### src/rtl/uart_mul_pkg.sv
// Shared types and widths for the UART multiplier controller slice.
package uart_mul_pkg;

    // Width of one UART byte.
    localparam int BYTE_W    = 8;
    // Width of each multiplier operand.
    localparam int OPERAND_W = 32;
    // Width of the full product.
    localparam int RESULT_W  = 64;
    // Width of the per-state byte counters.
    localparam int CNT_W     = 3;

    // Frame sequencing states of the controller.
    typedef enum logic [2:0] {
        RECV_A,
        RECV_B,
        START,
        WAIT_MUL,
        SEND
    } uart_mul_state_e;

endpackage

### src/rtl/uart_mul_tx_serializer.sv
// Holds the product and streams it out MSB byte first over a valid/ready link.
module uart_mul_tx_serializer
    import uart_mul_pkg::*;
#(
    parameter int NUM_BYTES = 8
) (
    input  logic                i_clk,
    input  logic                i_rstN,
    input  logic                i_load,
    input  logic [RESULT_W-1:0] i_data,
    input  logic                i_txReady,
    output logic [BYTE_W-1:0]   o_txData,
    output logic                o_txValid,
    output logic                o_done
);

    localparam logic [CNT_W-1:0] LAST_BYTE = CNT_W'(NUM_BYTES - 1);

    logic [RESULT_W-1:0] r_shift;
    logic [CNT_W-1:0]    r_count;
    logic                r_active;
    logic                w_handshake;

    assign w_handshake = r_active && i_txReady;
    assign o_done      = w_handshake && (r_count == LAST_BYTE);
    assign o_txValid   = r_active;
    assign o_txData    = r_shift[RESULT_W-1 -: BYTE_W];

    // Load the product, then shift one byte out per accepted handshake until the last one.
    always_ff @(posedge i_clk or negedge i_rstN) begin
        if (!i_rstN) begin
            r_shift  <= '0;
            r_count  <= '0;
            r_active <= 1'b0;
        end else if (i_load) begin
            r_shift  <= i_data;
            r_count  <= '0;
            r_active <= 1'b1;
        end else if (w_handshake) begin
            r_shift <= r_shift << BYTE_W;
            r_count <= r_count + 1'b1;
            if (r_count == LAST_BYTE) begin
                r_active <= 1'b0;
            end
        end
    end

endmodule

### src/rtl/uart_mul_ctrl.sv
// Frame sequencer: collects two big-endian operands from UART, kicks the
// multiplier, and returns the product as a byte stream. OPERAND_BYTES is
// meant to be at most 4 so the 3-bit byte counters cover a whole frame.
module uart_mul_ctrl
    import uart_mul_pkg::*;
#(
    parameter int OPERAND_BYTES  = 4,
    parameter int TIMEOUT_CYCLES = 1_000_000
) (
    input  logic                 clk_i,
    input  logic                 rst_ni,
    input  logic [BYTE_W-1:0]    rx_data_i,
    input  logic                 rx_valid_i,
    output logic [BYTE_W-1:0]    tx_data_o,
    output logic                 tx_valid_o,
    input  logic                 tx_ready_i,
    output logic [OPERAND_W-1:0] mul_a_o,
    output logic [OPERAND_W-1:0] mul_b_o,
    output logic                 mul_start_o,
    input  logic                 mul_done_i,
    input  logic [RESULT_W-1:0]  mul_result_i,
    output logic                 busy_o,
    output logic                 overrun_o,
    output logic                 timeout_o
);

    // Last byte index of an operand.
    localparam logic [CNT_W-1:0] RX_LAST = CNT_W'(OPERAND_BYTES - 1);
    // The idle counter only has to reach TIMEOUT_CYCLES-1.
    localparam int IDLE_W = (TIMEOUT_CYCLES > 1) ? $clog2(TIMEOUT_CYCLES) : 1;
    localparam logic [IDLE_W-1:0] IDLE_LAST =
        IDLE_W'((TIMEOUT_CYCLES > 0) ? (TIMEOUT_CYCLES - 1) : 0);
    // A zero cycle budget turns the timeout off entirely.
    localparam bit TIMEOUT_EN = (TIMEOUT_CYCLES > 0);

    uart_mul_state_e      r_state;
    uart_mul_state_e      w_stateNext;
    logic [CNT_W-1:0]     r_byteCnt;
    logic [OPERAND_W-1:0] r_opA;
    logic [OPERAND_W-1:0] r_opB;
    logic [IDLE_W-1:0]    r_idle;
    logic                 r_overrun;
    logic                 r_timeout;

    logic w_acceptA;
    logic w_acceptB;
    logic w_accept;
    logic w_drop;
    logic w_idleRun;
    logic w_expire;
    logic w_load;
    logic w_txDone;

    // State register.
    always_ff @(posedge clk_i or negedge rst_ni) begin
        if (!rst_ni) begin
            r_state <= RECV_A;
        end else begin
            r_state <= w_stateNext;
        end
    end

    // Next-state decode plus per-cycle accept/drop/timeout decisions.
    always_comb begin
        w_stateNext = r_state;
        w_acceptA   = 1'b0;
        w_acceptB   = 1'b0;
        w_drop      = 1'b0;
        w_idleRun   = 1'b0;
        w_load      = 1'b0;
        unique case (r_state)
            RECV_A: begin
                w_acceptA = rx_valid_i;
                w_idleRun = (r_byteCnt != '0);
                if (w_acceptA && (r_byteCnt == RX_LAST)) begin
                    w_stateNext = RECV_B;
                end
            end
            RECV_B: begin
                w_acceptB = rx_valid_i;
                w_idleRun = 1'b1;
                if (w_acceptB && (r_byteCnt == RX_LAST)) begin
                    w_stateNext = START;
                end
            end
            START: begin
                w_drop      = rx_valid_i;
                w_stateNext = WAIT_MUL;
            end
            WAIT_MUL: begin
                w_drop = rx_valid_i;
                if (mul_done_i) begin
                    w_load      = 1'b1;
                    w_stateNext = SEND;
                end
            end
            SEND: begin
                w_drop = rx_valid_i;
                if (w_txDone) begin
                    w_stateNext = RECV_A;
                end
            end
            default: begin
                w_stateNext = RECV_A;
            end
        endcase
        w_accept = w_acceptA | w_acceptB;
        // A byte arriving in the expiry cycle wins, so expiry requires a quiet input.
        w_expire = TIMEOUT_EN && w_idleRun && !rx_valid_i && (r_idle == IDLE_LAST);
        if (w_expire) begin
            w_stateNext = RECV_A;
        end
    end

    // Operand shifting, byte/idle counting, and the registered status pulses.
    always_ff @(posedge clk_i or negedge rst_ni) begin
        if (!rst_ni) begin
            r_byteCnt <= '0;
            r_opA     <= '0;
            r_opB     <= '0;
            r_idle    <= '0;
            r_overrun <= 1'b0;
            r_timeout <= 1'b0;
        end else begin
            r_overrun <= w_drop;
            r_timeout <= w_expire;
            if (w_expire) begin
                r_byteCnt <= '0;
                r_opA     <= '0;
                r_opB     <= '0;
                r_idle    <= '0;
            end else begin
                if (w_acceptA) begin
                    r_opA <= (r_opA << BYTE_W) | OPERAND_W'(rx_data_i);
                end
                if (w_acceptB) begin
                    r_opB <= (r_opB << BYTE_W) | OPERAND_W'(rx_data_i);
                end
                if (w_stateNext != r_state) begin
                    r_byteCnt <= '0;
                end else if (w_accept) begin
                    r_byteCnt <= r_byteCnt + 1'b1;
                end
                if (w_accept || !w_idleRun) begin
                    r_idle <= '0;
                end else begin
                    r_idle <= r_idle + 1'b1;
                end
            end
        end
    end

    uart_mul_tx_serializer #(
        .NUM_BYTES(2 * OPERAND_BYTES)
    ) u_txSerializer (
        .i_clk    (clk_i),
        .i_rstN   (rst_ni),
        .i_load   (w_load),
        .i_data   (mul_result_i),
        .i_txReady(tx_ready_i),
        .o_txData (tx_data_o),
        .o_txValid(tx_valid_o),
        .o_done   (w_txDone)
    );

    assign mul_a_o     = r_opA;
    assign mul_b_o     = r_opB;
    assign mul_start_o = (r_state == START);
    assign busy_o      = !((r_state == RECV_A) && (r_byteCnt == '0));
    assign overrun_o   = r_overrun;
    assign timeout_o   = r_timeout;

endmodule

### config.mk
export PLATFORM = asap7
export DESIGN_NAME = uart_mul_ctrl
export DESIGN_NICKNAME = d
export VERILOG_FILES = /design/src/rtl/uart_mul_pkg.sv /design/src/rtl/uart_mul_tx_serializer.sv /design/src/rtl/uart_mul_ctrl.sv
export SDC_FILE = /design/constraint.sdc
export NUM_CORES = 1
export LEC_CHECK = 0
export BUFFER_PORTS_ARGS = -buffer_cell BUFx2_ASAP7_75t_R
export CORE_AREA = 1.5 1.5 16.2 16.4
export CORNER = TC
export DETAILED_ROUTE_END_ITERATION = 12
export DIE_AREA = 0 0 17.7 17.9
export PLACE_DENSITY = 0.81
export SLEW_MARGIN = 30
export SYNTH_ARGS = -nofsm -noshare
export SYNTH_HDL_FRONTEND = slang
export SYNTH_HIERARCHICAL = 1
export SYNTH_MINIMUM_KEEP_SIZE = 0
export SYNTH_SLANG_ARGS = --single-unit
### constraint.sdc
# times in ps, capacitances in fF
create_clock -name clk_i -period 370 [get_ports clk_i]
set_clock_uncertainty 5 [all_clocks]
set_input_delay 111 -clock clk_i [delete_from_list [all_inputs] [get_ports clk_i]]
set_output_delay 111 -clock clk_i [all_outputs]
set_load 1 [all_outputs]
==> results of run 1 <==
critical path, stage by stage (launching register included):
cell and delay, ps:
DFFASRHQNx1_ASAP7_75t_R 74, AND4x1_ASAP7_75t_R 50, NAND2x1_ASAP7_75t_R 14, BUFx2_ASAP7_75t_R 21
registers in the layout, indices dropped and copies added (netlist names):
name	flops
r_state	3
u_txSerializer/r_shift	64
mul_b_o	32
u_txSerializer/r_count	3
mul_a_o	32
overrun_o	1
timeout_o	1
r_idle	20
r_byteCnt	3
u_txSerializer/o_txValid	1
how the worst max path moves through the flow:
stage	start	to	slack [ps]	cells past startpoint
2_1_floorplan	r_idle[0]$_DFF_PN0_	r_idle[17]$_DFF_PN0_	66	5
3_3_place_gp	mul_done_i	u_txSerializer/r_shift[28]$_DFFE_PN0P_	45	6
3_5_place_dp	rx_valid_i	mul_b_o[4]$_DFFE_PN0P_	41	6
4_1_cts	r_byteCnt[0]$_DFFE_PN0P_	busy_o	6	3
5_1_grt	r_byteCnt[1]$_DFFE_PN0P_	busy_o	1	3
6_report	r_byteCnt[1]$_DFFE_PN0P_	busy_o	10	3
timing repair:
| action | 4_1_cts | 5_1_grt |
|---|---|---|
| pin swaps | 0 | 0 |
| endpoints found under the setup margin | 1 | 1 |
| gates cloned | 0 | 0 |
| setup buffers | 1 | 3 |
metal layers:
| layer | share of wire (%) | global-route usage, % |
|---|---|---|
| M3 | 50 | 19.4 |
| M5 | 5.0 | 3.35 |
| M6 | 0.039 | 0 |
| M7 | 0 | 0 |
| M4 | 10 | 2.86 |
| M2 | 35 | 22.8 |
per-stage QoR:
stage | setup WS, ps | area, sq um | power, mW | cells
3_5_place_dp | 41.1 | 140 | 1.76 | 1187
4_1_cts | 6.04 | 147 | 2.22 | 1220
3_3_place_gp | 44.9 | 140 | 1.75 | 1187
6_report | 10.3 | 147 | 2.22 | 1223
2_1_floorplan | 65.9 | 130 | 1.55 | 975
5_1_grt | 1.01 | 147 | 2.30 | 1223
cells in the mapped netlist (5+ instances only):
| library cell | instances |
|---|---|
| DFFASRHQNx1_ASAP7_75t_R | 160 |
| INVx1_ASAP7_75t_R | 139 |
| OA211x2_ASAP7_75t_R | 99 |
| AND4x1_ASAP7_75t_R | 55 |
| BUFx2_ASAP7_75t_R | 53 |
| OR3x1_ASAP7_75t_R | 42 |
| AOI211x1_ASAP7_75t_R | 41 |
| AND2x2_ASAP7_75t_R | 40 |
| NAND2x1_ASAP7_75t_R | 35 |
| NOR2x1_ASAP7_75t_R | 24 |
| AO21x1_ASAP7_75t_R | 21 |
| AND3x1_ASAP7_75t_R | 19 |
| AOI221x1_ASAP7_75t_R | 16 |
| AO22x1_ASAP7_75t_R | 8 |
| BUFx6f_ASAP7_75t_R | 8 |
| BUFx4f_ASAP7_75t_R | 7 |
| OR2x2_ASAP7_75t_R | 7 |
| BUFx3_ASAP7_75t_R | 6 |
| OAI21x1_ASAP7_75t_R | 6 |
| OR4x1_ASAP7_75t_R | 5 |
kinds of logic (layout without fill, tap and decap cells):
kind of cell,after synthesis,in the layout,synth area share (%)
AND/OR/NAND/NOR,238,238,18.2
buffers and inverters,216,356,10.3
AO/OA/AOI/OAI,194,194,21.1
flip-flops,160,160,49.4
XOR/XNOR,7,7,0.914
other,2,160,0.0713
power by group through the flow:
| stage | clock network, mW | logic, mW | registers [mW] |
|---|---|---|---|
| 3_5_place_dp | 0 | 0.885 | 0.878 |
| 3_3_place_gp | 0 | 0.875 | 0.876 |
| 4_1_cts | 0.465 | 0.895 | 0.863 |
| 2_1_floorplan | 0 | 0.688 | 0.860 |
| 6_report | 0.462 | 0.898 | 0.862 |
| 5_1_grt | 0.482 | 0.945 | 0.873 |
cell type report:
type	count	area, sq um
fillers	1044	66.9
flip-flops and latches	160	60.7
multi-input cells	439	49.3
repair buffers	182	14.2
tie cells	160	7.00
inverters	142	6.33
clock buffers	18	3.57
well taps	108	3.15
clock inverters	14	3.05
==> reports/summary.log, run 1 <==
[finish] most frequent cells in the layout 160 x DFFASRHQNx1_ASAP7_75t_R, 160 x TIEHIx1_ASAP7_75t_R, 152 x BUFx2_ASAP7_75t_R, 139 x INVx1_ASAP7_75t_R, 99 x OA211x2_ASAP7_75t_R
[route] Routed M2 length 901 um
[global_route] pin count of the biggest net entering global routing 77
[floorplanning] full die area 317 sq um
[setup_path] destination of the worst register-to-register timing path u_txSerializer/r_shift[49]$_DFFE_PN0P_
[route] M4 wirelength from detailed routing 267 um
[synth] number of unique standard cell types used by synthesis 35
[route] routed wire length on M3 1.28 mm
[synth] FF+latch count, synth 160
[setup_path] launching point of the worst reg2reg path r_state[1]$_DFF_PN0_
[sta] maximum clock frequency 2780 MHz
[setup_path] sort of element at the start of the critical path flip-flop
[pwr] clock share of power 20.8%
[setup_path] Data required, critical path 254 ps
[setup_path] endpoint class of the critical path output pin
[pwr] sequential group share of total power 38.8%
[synth] Gate Count Post-Synth 817
[sta] setup repair after global routing missed its margin false
[synth] largest area contributor in the synthesized netlist DFFASRHQNx1_ASAP7_75t_R
[sta] WHS 37.5 ps
[route] DR DRC count 0
[global_route] sum of overflow across all layers after global routing 0
[finish] diode insertion count for antenna repair 0
[finish] layout overhead on the synthesized area 20.0%
[synth] yosys warns 33
[pwr] Switching Fraction 34.7%
[pwr] Power Density 15,100 nW/um^2
[clock_network] count of instances resized after the clock tree is built 0
[floorplanning] I/O pin total 154
[finish] proportion of layout cells with a drive suffix above 1 33.9%
[route] average via count per standard cell 7.28
[setup_path] setup slack, reg-to-reg 12 ps
[setup_path] Crit Path Category flip-flop to output pin
[setup_path] crit path max fanout 4
[pwr] Static Leakage 99.1 nW
[floorplanning] die outline width 17.7 um
[synth] top cells by area, synth DFFASRHQNx1_ASAP7_75t_R 49%, OA211x2_ASAP7_75t_R 9.4%, AOI211x1_ASAP7_75t_R 5.8%
[clock_network] Clock transition at path regs 21 ps
[synth] Avg Cell Area, Syn 0.150 sq um
[route] routed wire length per instance 2.11 um
[sta] Slew Limit Fails 0
[route] sum of routed wire length over all layers 2.58 mm
[clock_network] CTS Root Cell BUFx4_ASAP7_75t_R
[sta] crit path time final 360 ps
[floorplanning] effective utilization at floorplan 57.3%
[sta] number of hold violations in the final report 0
[route] number of nets with antenna violations after routing 0
[pwr] cell internal pwr 1.45 mW
[setup_path] Worst Reg2Reg Path Length in Cells 5
[global_route] first-pass GRT wire length 4.17 mm
[sta] setup-violating endpoint count in the final report 0
[route] vias post-DR 8,905
[clock_network] clock latency on the worst-skew pair 87 ps
[clock_network] CTS tree done
[sta] Least-Margin Pin Slew 223 ps
[synth] fraction of registers with async set or reset after synthesis 100%
[global_route] via count of the first global-routing pass 8,074
[clock_network] Hold-fix buffers, CTS 0
[sta] worst slew margin relative to its limit 30.3%
[setup_path] CP Data Arrival Time 244 ps
[route] initial DRC count 272
[floorplanning] Rows 54
[pwr] Logic pwr share 40.4%
[worst_hold_path] type of the most critical hold path primary input to async pin
[clock_network] Max H-tree Level 4
[floorplanning] Chip Height 17.9 um
[clock_network] cts bufs inserted 17
[sta] setup_tns 0 ps
[status] status finished, final reports clean
[placement] half-perimeter wire length after detailed placement 1.79 mm
[synth] Syn Std Cell Area 123 sq um
[clock_network] maximum number of buffers from clock root to sink 2
[run] MaxCap Viol Count 0
[synth] share of the yosys chip area belonging to registers 49.4%
[route] first-pass iteration count of the detailed router 4
[pwr] switching power summed over all nets 0.772 mW
[finish] final layout net count 1,179
[synth] share of the synthesized area in the top cell type 49.4%
[global_route] global-route usage over all layers 9.85%
[finish] final core utilization 68.8%
[placement] number of port buffers 153
[sta] final clock period utilization by the worst path 97.2%
[floorplanning] Placeable Area 214 sq um
[placement] final weighted congestion in routability-driven placement 0.562
[synth] primary flip-flop cell chosen by synthesis mapping DFFASRHQNx1_ASAP7_75t_R
[pwr] IR drop worst, VDD 5.19 mV
[clock_network] clock sinks 160
No activity file was read; power rests on OpenSTA's default activity.
==> run 2, diff against run 1 <==
Settings changed: CORE_AREA 1.5 1.5 16.2 16.4 to 1.5 1.5 19.2 19.4, DIE_AREA 0 0 17.7 17.9 to 0 0 20.7 20.9, PLACE_DENSITY 0.81 to unset, PLACE_DENSITY_LB_ADDON set to 0.25, REMOVE_ABC_BUFFERS set to 1.
==> reports/summary.log, run 2 (same netlist as run 1, synthesis figures left out) <==
[status] status finished, final reports clean [unchanged]
[placement] post-placement setup slack 25.6 ps [was 41.1 ps]
[sta] minimum setup slack in the final design 12.7 ps [was 10.3 ps]
[clock_network] maximum number of buffers from clock root to sink 2 [unchanged]
[pwr] overall power consumption 2.20 mW [was 2.22 mW]
[setup_path] destination of the worst register-to-register timing path u_txSerializer/r_shift[5]$_DFFE_PN0P_ [was u_txSerializer/r_shift[49]$_DFFE_PN0P_]
[clock_network] Hold-fix buffers, CTS 0 [unchanged]
[route] DR DRC count 0 [unchanged]
[global_route] sum of overflow across all layers after global routing 0 [unchanged]
[route] Routed M2 length 1.04 mm [was 901 um]
[placement] cell count after placement 1,206 [was 1,187]
[placement] final weighted congestion in routability-driven placement 0.544 [was 0.562]
[finish] fin cells 1,242 [was 1,223]
[route] number of nets with antenna violations after routing 0 [unchanged]
[placement] half-perimeter wire length after detailed placement 1.77 mm [was 1.79 mm]
[clock_network] clock latency on the worst-skew pair 87 ps [about the same]
[clock_network] Setup Fix Bufs, Post-CTS 0 [was 1]
[finish] layout overhead on the synthesized area 19.1% [was 20.0%]
[pwr] IR drop worst, VDD 4.00 mV [was 5.19 mV]
[global_route] most crowded layer after global routing M2 [unchanged]
[finish] most frequent cells in the layout 160 x DFFASRHQNx1_ASAP7_75t_R, 160 x TIEHIx1_ASAP7_75t_R, 155 x BUFx2_ASAP7_75t_R, 139 x INVx1_ASAP7_75t_R, 99 x OA211x2_ASAP7_75t_R [was 160 x DFFASRHQNx1_ASAP7_75t_R, 160 x TIEHIx1_ASAP7_75t_R, 152 x BUFx2_ASAP7_75t_R, 139 x INVx1_ASAP7_75t_R, 99 x OA211x2_ASAP7_75t_R]
[sta] crit path time final 357 ps [was 360 ps]
[route] sum of routed wire length over all layers 2.69 mm [was 2.58 mm]
[global_route] first-pass GRT wire length 4.18 mm [was 4.17 mm]
[run] MaxCap Viol Count 0 [unchanged]
[floorplanning] Placeable Area 310 sq um [was 214 sq um]
[finish] flip-flop count of the largest register after layout 64 [unchanged]
[clock_network] CTS Root Cell BUFx4_ASAP7_75t_R [unchanged]
[route] routed wire length on M3 1.31 mm [was 1.28 mm]
[global_route] M4 layer usage reported by global route 2.25% [was 2.86%]
[route] vias post-DR 8,697 [was 8,905]
[sta] maximum clock frequency 2800 MHz [was 2780 MHz]
[floorplanning] effective utilization at floorplan 39.6% [was 57.3%]
[clock_network] Clock transition at path regs 16 ps [was 21 ps]
[route] M4 wirelength from detailed routing 206 um [was 267 um]
[setup_path] crit path max fanout 10 [was 4]
[finish] final layout net count 1,177 [was 1,179]
[finish] diode insertion count for antenna repair 0 [unchanged]
[setup_path] Worst Reg2Reg Path Length in Cells 6 [was 5]
[route] first-pass iteration count of the detailed router 4 [unchanged]
[finish] largest register by flop count u_txSerializer/r_shift [unchanged]
[global_route] global-route usage over all layers 7.44% [was 9.85%]
[placement] number of port buffers 153 [unchanged]
[clock_network] Max H-tree Level 4 [unchanged]
[sta] WHS 34.2 ps [was 37.5 ps]
[sta] number of hold violations in the final report 0 [unchanged]
[global_route] pin count of the biggest net entering global routing 77 [unchanged]
[global_route] GR Layer Usage M3 14.5% [was 19.4%]
[setup_path] endpoint class of the critical path output pin [unchanged]
[sta] worst slew margin relative to its limit 28.7% [was 30.3%]
[route] initial DRC count 249 [was 272]
[finish] proportion of layout cells with a drive suffix above 1 33.7% [was 33.9%]
[setup_path] CP Data Arrival Time 241 ps [was 244 ps]
[global_route] via count of the first global-routing pass 7,799 [was 8,074]
[route] routed wire length per instance 2.17 um [was 2.11 um]
[sta] setup-violating endpoint count in the final report 0 [unchanged]
[floorplanning] I/O pin total 154 [unchanged]
[clock_network] clock sinks 160 [unchanged]
[clock_network] cts bufs inserted 17 [unchanged]
[setup_path] sort of element at the start of the critical path flip-flop [unchanged]
[finish] final core utilization 47.2% [was 68.8%]
[worst_hold_path] type of the most critical hold path primary input to async pin [unchanged]
[clock_network] CTS tree done [unchanged]
[floorplanning] Chip Height 20.9 um [was 17.9 um]
[sta] final clock period utilization by the worst path 96.6% [was 97.2%]
[global_route] M2 usage in global routing 17.2% [was 22.8%]
[floorplanning] die outline width 20.7 um [was 17.7 um]
[setup_path] Crit Path Category flip-flop to output pin [unchanged]
[floorplanning] full die area 433 sq um [was 317 sq um]
[pwr] Static Leakage 99.0 nW [was 99.1 nW]
[setup_path] Data required, critical path 254 ps [about the same]
[sta] Slew Limit Fails 0 [unchanged]
[setup_path] setup slack, reg-to-reg 19 ps [was 12 ps]
[setup_path] launching point of the worst reg2reg path r_state[1]$_DFF_PN0_ [unchanged]
[route] average via count per standard cell 7.00 [was 7.28]
[pwr] Power Density 15,100 nW/um^2 [about the same]
[floorplanning] Rows 65 [was 54]
[sta] Least-Margin Pin Slew 228 ps [was 223 ps]
[clock_network] count of instances resized after the clock tree is built 0 [unchanged]
[run 2: cell count changes in the layout (fill, tap and decap cells not counted)]
cell and change:
CKINVDCx5p33_ASAP7_75t_R -3, BUFx3_ASAP7_75t_R -5, INVx3_ASAP7_75t_R +2, INVx6_ASAP7_75t_R -1, INVx4_ASAP7_75t_R +3, BUFx6f_ASAP7_75t_R +3, INVx8_ASAP7_75t_R -1, INVx5_ASAP7_75t_R -3
CKINVDCx8_ASAP7_75t_R -2, BUFx2_ASAP7_75t_R +3, CKINVDCx6p67_ASAP7_75t_R -2, BUFx10_ASAP7_75t_R +3
[run 2: critical path, cell delays in order, from the launching register on]
cell	delay, ps
DFFASRHQNx1_ASAP7_75t_R	72
BUFx3_ASAP7_75t_R	36
AND3x1_ASAP7_75t_R	28
BUFx2_ASAP7_75t_R	20
[run 2: metrics by stage]
step,setup TNS (ps),area (sq um)
final,0,146
after CTS,0,146
after global placement,0,141
after global routing,-0.643,146
after detailed placement,0,141
after floorplan,-31370,123
[run 2: final cells by class]
class | instances | area [sq um]
Timing Repair Buffer | 180 | 14.2
Sequential cell | 160 | 60.7
Multi-Input combinational cell | 439 | 49.3
Clock buffer | 24 | 4.40
Fill cell | 1609 | 164
Inverter | 142 | 6.33
Tie cell | 160 | 7.00
Tap cell | 130 | 3.79
Clock inverter | 7 | 0.583
[run 2: routing by layer]
metal | up-vias | part of all wire, %
M4 | 133 | 7.7
M5 | 0 | 4.7
M2 | 4843 | 39
M7 | - | 0
M6 | 0 | 0
M1 | 3217 | -
M3 | 504 | 49
[run 2: how the worst max path moves through the flow]
stage | to | start | slack (ps) | depth (start not counted)
after floorplan | u_txSerializer/r_shift[10]$_DFFE_PN0P_ | r_state[0]$_DFF_PN0_ | -452 | 5
after global placement | r_byteCnt[2]$_DFFE_PN0P_ | rx_valid_i | 27 | 6
after detailed placement | r_byteCnt[0]$_DFFE_PN0P_ | rx_valid_i | 26 | 6
after CTS | busy_o | r_byteCnt[0]$_DFFE_PN0P_ | 5 | 3
after global routing | mul_start_o | r_state[0]$_DFF_PN0_ | -0.6 | 3
final | mul_start_o | r_state[0]$_DFF_PN0_ | 13 | 3
[run 2: power by group]
part	total [mW]	switching, mW	internal [mW]	leakage (nW)
logic	0.894	0.430	0.464	62.8
registers	0.864	0.106	0.758	29.1
clock network	0.446	0.197	0.250	7.13
==> run 3, diff against run 2 <==
Settings changed: CORE_AREA 1.5 1.5 19.2 19.4 to 1.5 1.5 14.9 25, DIE_AREA 0 0 20.7 20.9 to 0 0 16.4 26.5.
==> reports/summary.log, run 3 (same netlist as run 1, synthesis figures left out) <==
[clock_network] CTS Root Cell BUFx8_ASAP7_75t_R [was BUFx4_ASAP7_75t_R]
[clock_network] CTS tree done [unchanged]
[setup_path] critical-path cell with the highest stage delay DFFASRHQNx1_ASAP7_75t_R [unchanged]
[setup_path] max incr delay on CP 78 ps [was 72 ps]
[clock_network] Clock transition at path regs 15 ps [was 16 ps]
[finish] largest register by flop count u_txSerializer/r_shift [unchanged]
[sta] Slew Limit Fails 0 [unchanged]
[global_route] global-route usage over all layers 7.60% [was 7.44%]
[route] average via count per standard cell 6.75 [was 7.00]
[route] routed wire length per instance 2.11 um [was 2.17 um]
[sta] maximum clock frequency 2780 MHz [was 2800 MHz]
[clock_network] count of instances resized after the clock tree is built 0 [unchanged]
[finish] flip-flop count of the largest register after layout 64 [unchanged]
[setup_path] endpoint class of the critical path output pin [unchanged]
[clock_network] maximum number of buffers from clock root to sink 2 [unchanged]
[status] status finished, final reports clean [unchanged]
[floorplanning] die outline width 16.4 um [was 20.7 um]
[global_route] first-pass GRT wire length 4.30 mm [was 4.18 mm]
[setup_path] Crit Path Category flip-flop to output pin [unchanged]
[route] Routed M2 length 1.03 mm [was 1.04 mm]
[route] vias post-DR 8,666 [was 8,697]
[setup_path] sum of buffers and inverters on the critical path 1 [was 2]
[finish] layout overhead on the synthesized area 22.7% [was 19.1%]
[sta] worst slew margin relative to its limit 41.8% [was 28.7%]
[route] initial DRC count 288 [was 249]
[sta] number of hold violations in the final report 0 [unchanged]
[route] number of nets with antenna violations after routing 0 [unchanged]
[floorplanning] full die area 435 sq um [was 433 sq um]
[clock_network] cts bufs inserted 17 [unchanged]
[pwr] Power Density 15,700 nW/um^2 [was 15,100 nW/um^2]
[clock_network] Max H-tree Level 4 [unchanged]
[finish] final layout net count 1,175 [was 1,177]
[sta] setup-violating endpoint count in the final report 0 [unchanged]
[sta] Least-Margin Pin Slew 186 ps [was 228 ps]
[floorplanning] effective utilization at floorplan 39.6% [about the same]
[clock_network] clock sinks 160 [unchanged]
[pwr] Static Leakage 102 nW [was 99.0 nW]
[route] DR DRC count 0 [unchanged]
[setup_path] CP Data Arrival Time 244 ps [was 241 ps]
[worst_hold_path] type of the most critical hold path primary input to flip-flop [was primary input to async pin]
[sta] crit path time final 360 ps [was 357 ps]
[floorplanning] Placeable Area 310 sq um [about the same]
[clock_network] clock latency on the worst-skew pair 81 ps [was 87 ps]
[floorplanning] I/O pin total 154 [unchanged]
[route] M4 wirelength from detailed routing 272 um [was 206 um]
[setup_path] sort of element at the start of the critical path flip-flop [unchanged]
[placement] post-placement setup slack 25.1 ps [was 25.6 ps]
[global_route] pin count of the biggest net entering global routing 77 [unchanged]
[route] sum of routed wire length over all layers 2.71 mm [was 2.69 mm]
[setup_path] CP cell instances AND4x1 -> NAND2x1 -> BUFx2 [was BUFx3 -> AND3x1 -> BUFx2]
[global_route] via count of the first global-routing pass 8,109 [was 7,799]
[route] first-pass iteration count of the detailed router 4 [unchanged]
[sta] setup repair after global routing missed its margin false
[floorplanning] Chip Height 26.5 um [was 20.9 um]
[sta] minimum setup slack in the final design 9.76 ps [was 12.7 ps]
[sta] final clock period utilization by the worst path 97.4% [was 96.6%]
[setup_path] crit path max fanout 5 [was 10]
[pwr] overall power consumption 2.37 mW [was 2.20 mW]
[setup_path] Crit path max-delay family flip-flops [unchanged]
[route] routed wire length on M3 1.35 mm [was 1.31 mm]
[setup_path] Data required, critical path 254 ps [about the same]
[finish] most frequent cells in the layout 160 x DFFASRHQNx1_ASAP7_75t_R, 160 x TIEHIx1_ASAP7_75t_R, 152 x BUFx2_ASAP7_75t_R, 139 x INVx1_ASAP7_75t_R, 99 x OA211x2_ASAP7_75t_R [was 160 x DFFASRHQNx1_ASAP7_75t_R, 160 x TIEHIx1_ASAP7_75t_R, 155 x BUFx2_ASAP7_75t_R, 139 x INVx1_ASAP7_75t_R, 99 x OA211x2_ASAP7_75t_R]
[pwr] IR drop worst, VDD 5.07 mV [was 4.00 mV]
[global_route] sum of overflow across all layers after global routing 0 [unchanged]
[placement] number of port buffers 153 [unchanged]
[finish] diode insertion count for antenna repair 0 [unchanged]
[floorplanning] Rows 86 [was 65]
[placement] half-perimeter wire length after detailed placement 1.87 mm [was 1.77 mm]
[run] MaxCap Viol Count 0 [unchanged]
[placement] final weighted congestion in routability-driven placement 0.541 [was 0.544]
[finish] proportion of layout cells with a drive suffix above 1 33.7% [about the same]
run 3: report_power, final:
group	internal (mW)	switching, mW
Clock	0.358	0.254
Combinational	0.461	0.430
Sequential	0.759	0.107
run 3: layout make-up:
class	count	area [sq um]
tap	172	5.02
sequential	160	60.7
clock buffer	20	5.86
timing repair buffer	178	14.1
fill	1638	159
multi-input combinational	439	49.3
clock inverter	12	2.41
inverter	142	6.33
tie	160	7.00
run 3: final timing paths:
kind                       slack [ps]                                     end  cells past startpoint                              startpoint
setup / recovery                   10                                  busy_o                      3                r_byteCnt[0]$_DFFE_PN0P_
hold / removal                     45   u_txSerializer/r_shift[4]$_DFFE_PN0P_                      2                         mul_result_i[4]
setup reg to reg                   24                 mul_b_o[11]$_DFFE_PN0P_                      5                     r_idle[0]$_DFF_PN0_
hold reg to reg                    64  u_txSerializer/r_shift[61]$_DFFE_PN0P_                      2  u_txSerializer/r_shift[53]$_DFFE_PN0P_
max in group asynchronous         208  u_txSerializer/r_shift[48]$_DFFE_PN0P_                      2                                  rst_ni
min in group asynchronous          47                 mul_b_o[28]$_DFFE_PN0P_                      1                                  rst_ni
run 3: through the flow:
step                      instance area [sq um]  hold WS [ps]  TNS [ps]  std cells  util (%)
after floorplan                             123          62.1    -31370        901         -
after global placement                      142          66.0         0       1250      45.9
after detailed placement                    142          66.8         0       1250      45.9
after CTS                                   151          41.3         0       1283      48.6
after global routing                        151          40.7         0       1283      48.6
final                                       151          45.1         0       1283      48.6
run 3: what timing repair did:
action	CTS	global route
hold buffers	0	0
endpoints found under the setup margin	2	0
setup buffers	1	0
run 3: metal layers:
| layer | share of wire (%) | track usage (%) |
|---|---|---|
| M3 | 50 | 15.2 |
| M4 | 10 | 3.07 |
| M5 | 2.1 | 1.91 |
| M2 | 38 | 17.0 |
| M6 | 0 | 0 |
| M7 | 0 | 0 |
run 3: worst reg2reg max path, stage delays in order (launching register included):
cell	delay, ps
DFFASRHQNx1_ASAP7_75t_R	75
OR5x2_ASAP7_75t_R	74
OR2x6_ASAP7_75t_R	34
OR3x1_ASAP7_75t_R	32
BUFx6f_ASAP7_75t_R	32
OA211x2_ASAP7_75t_R	82
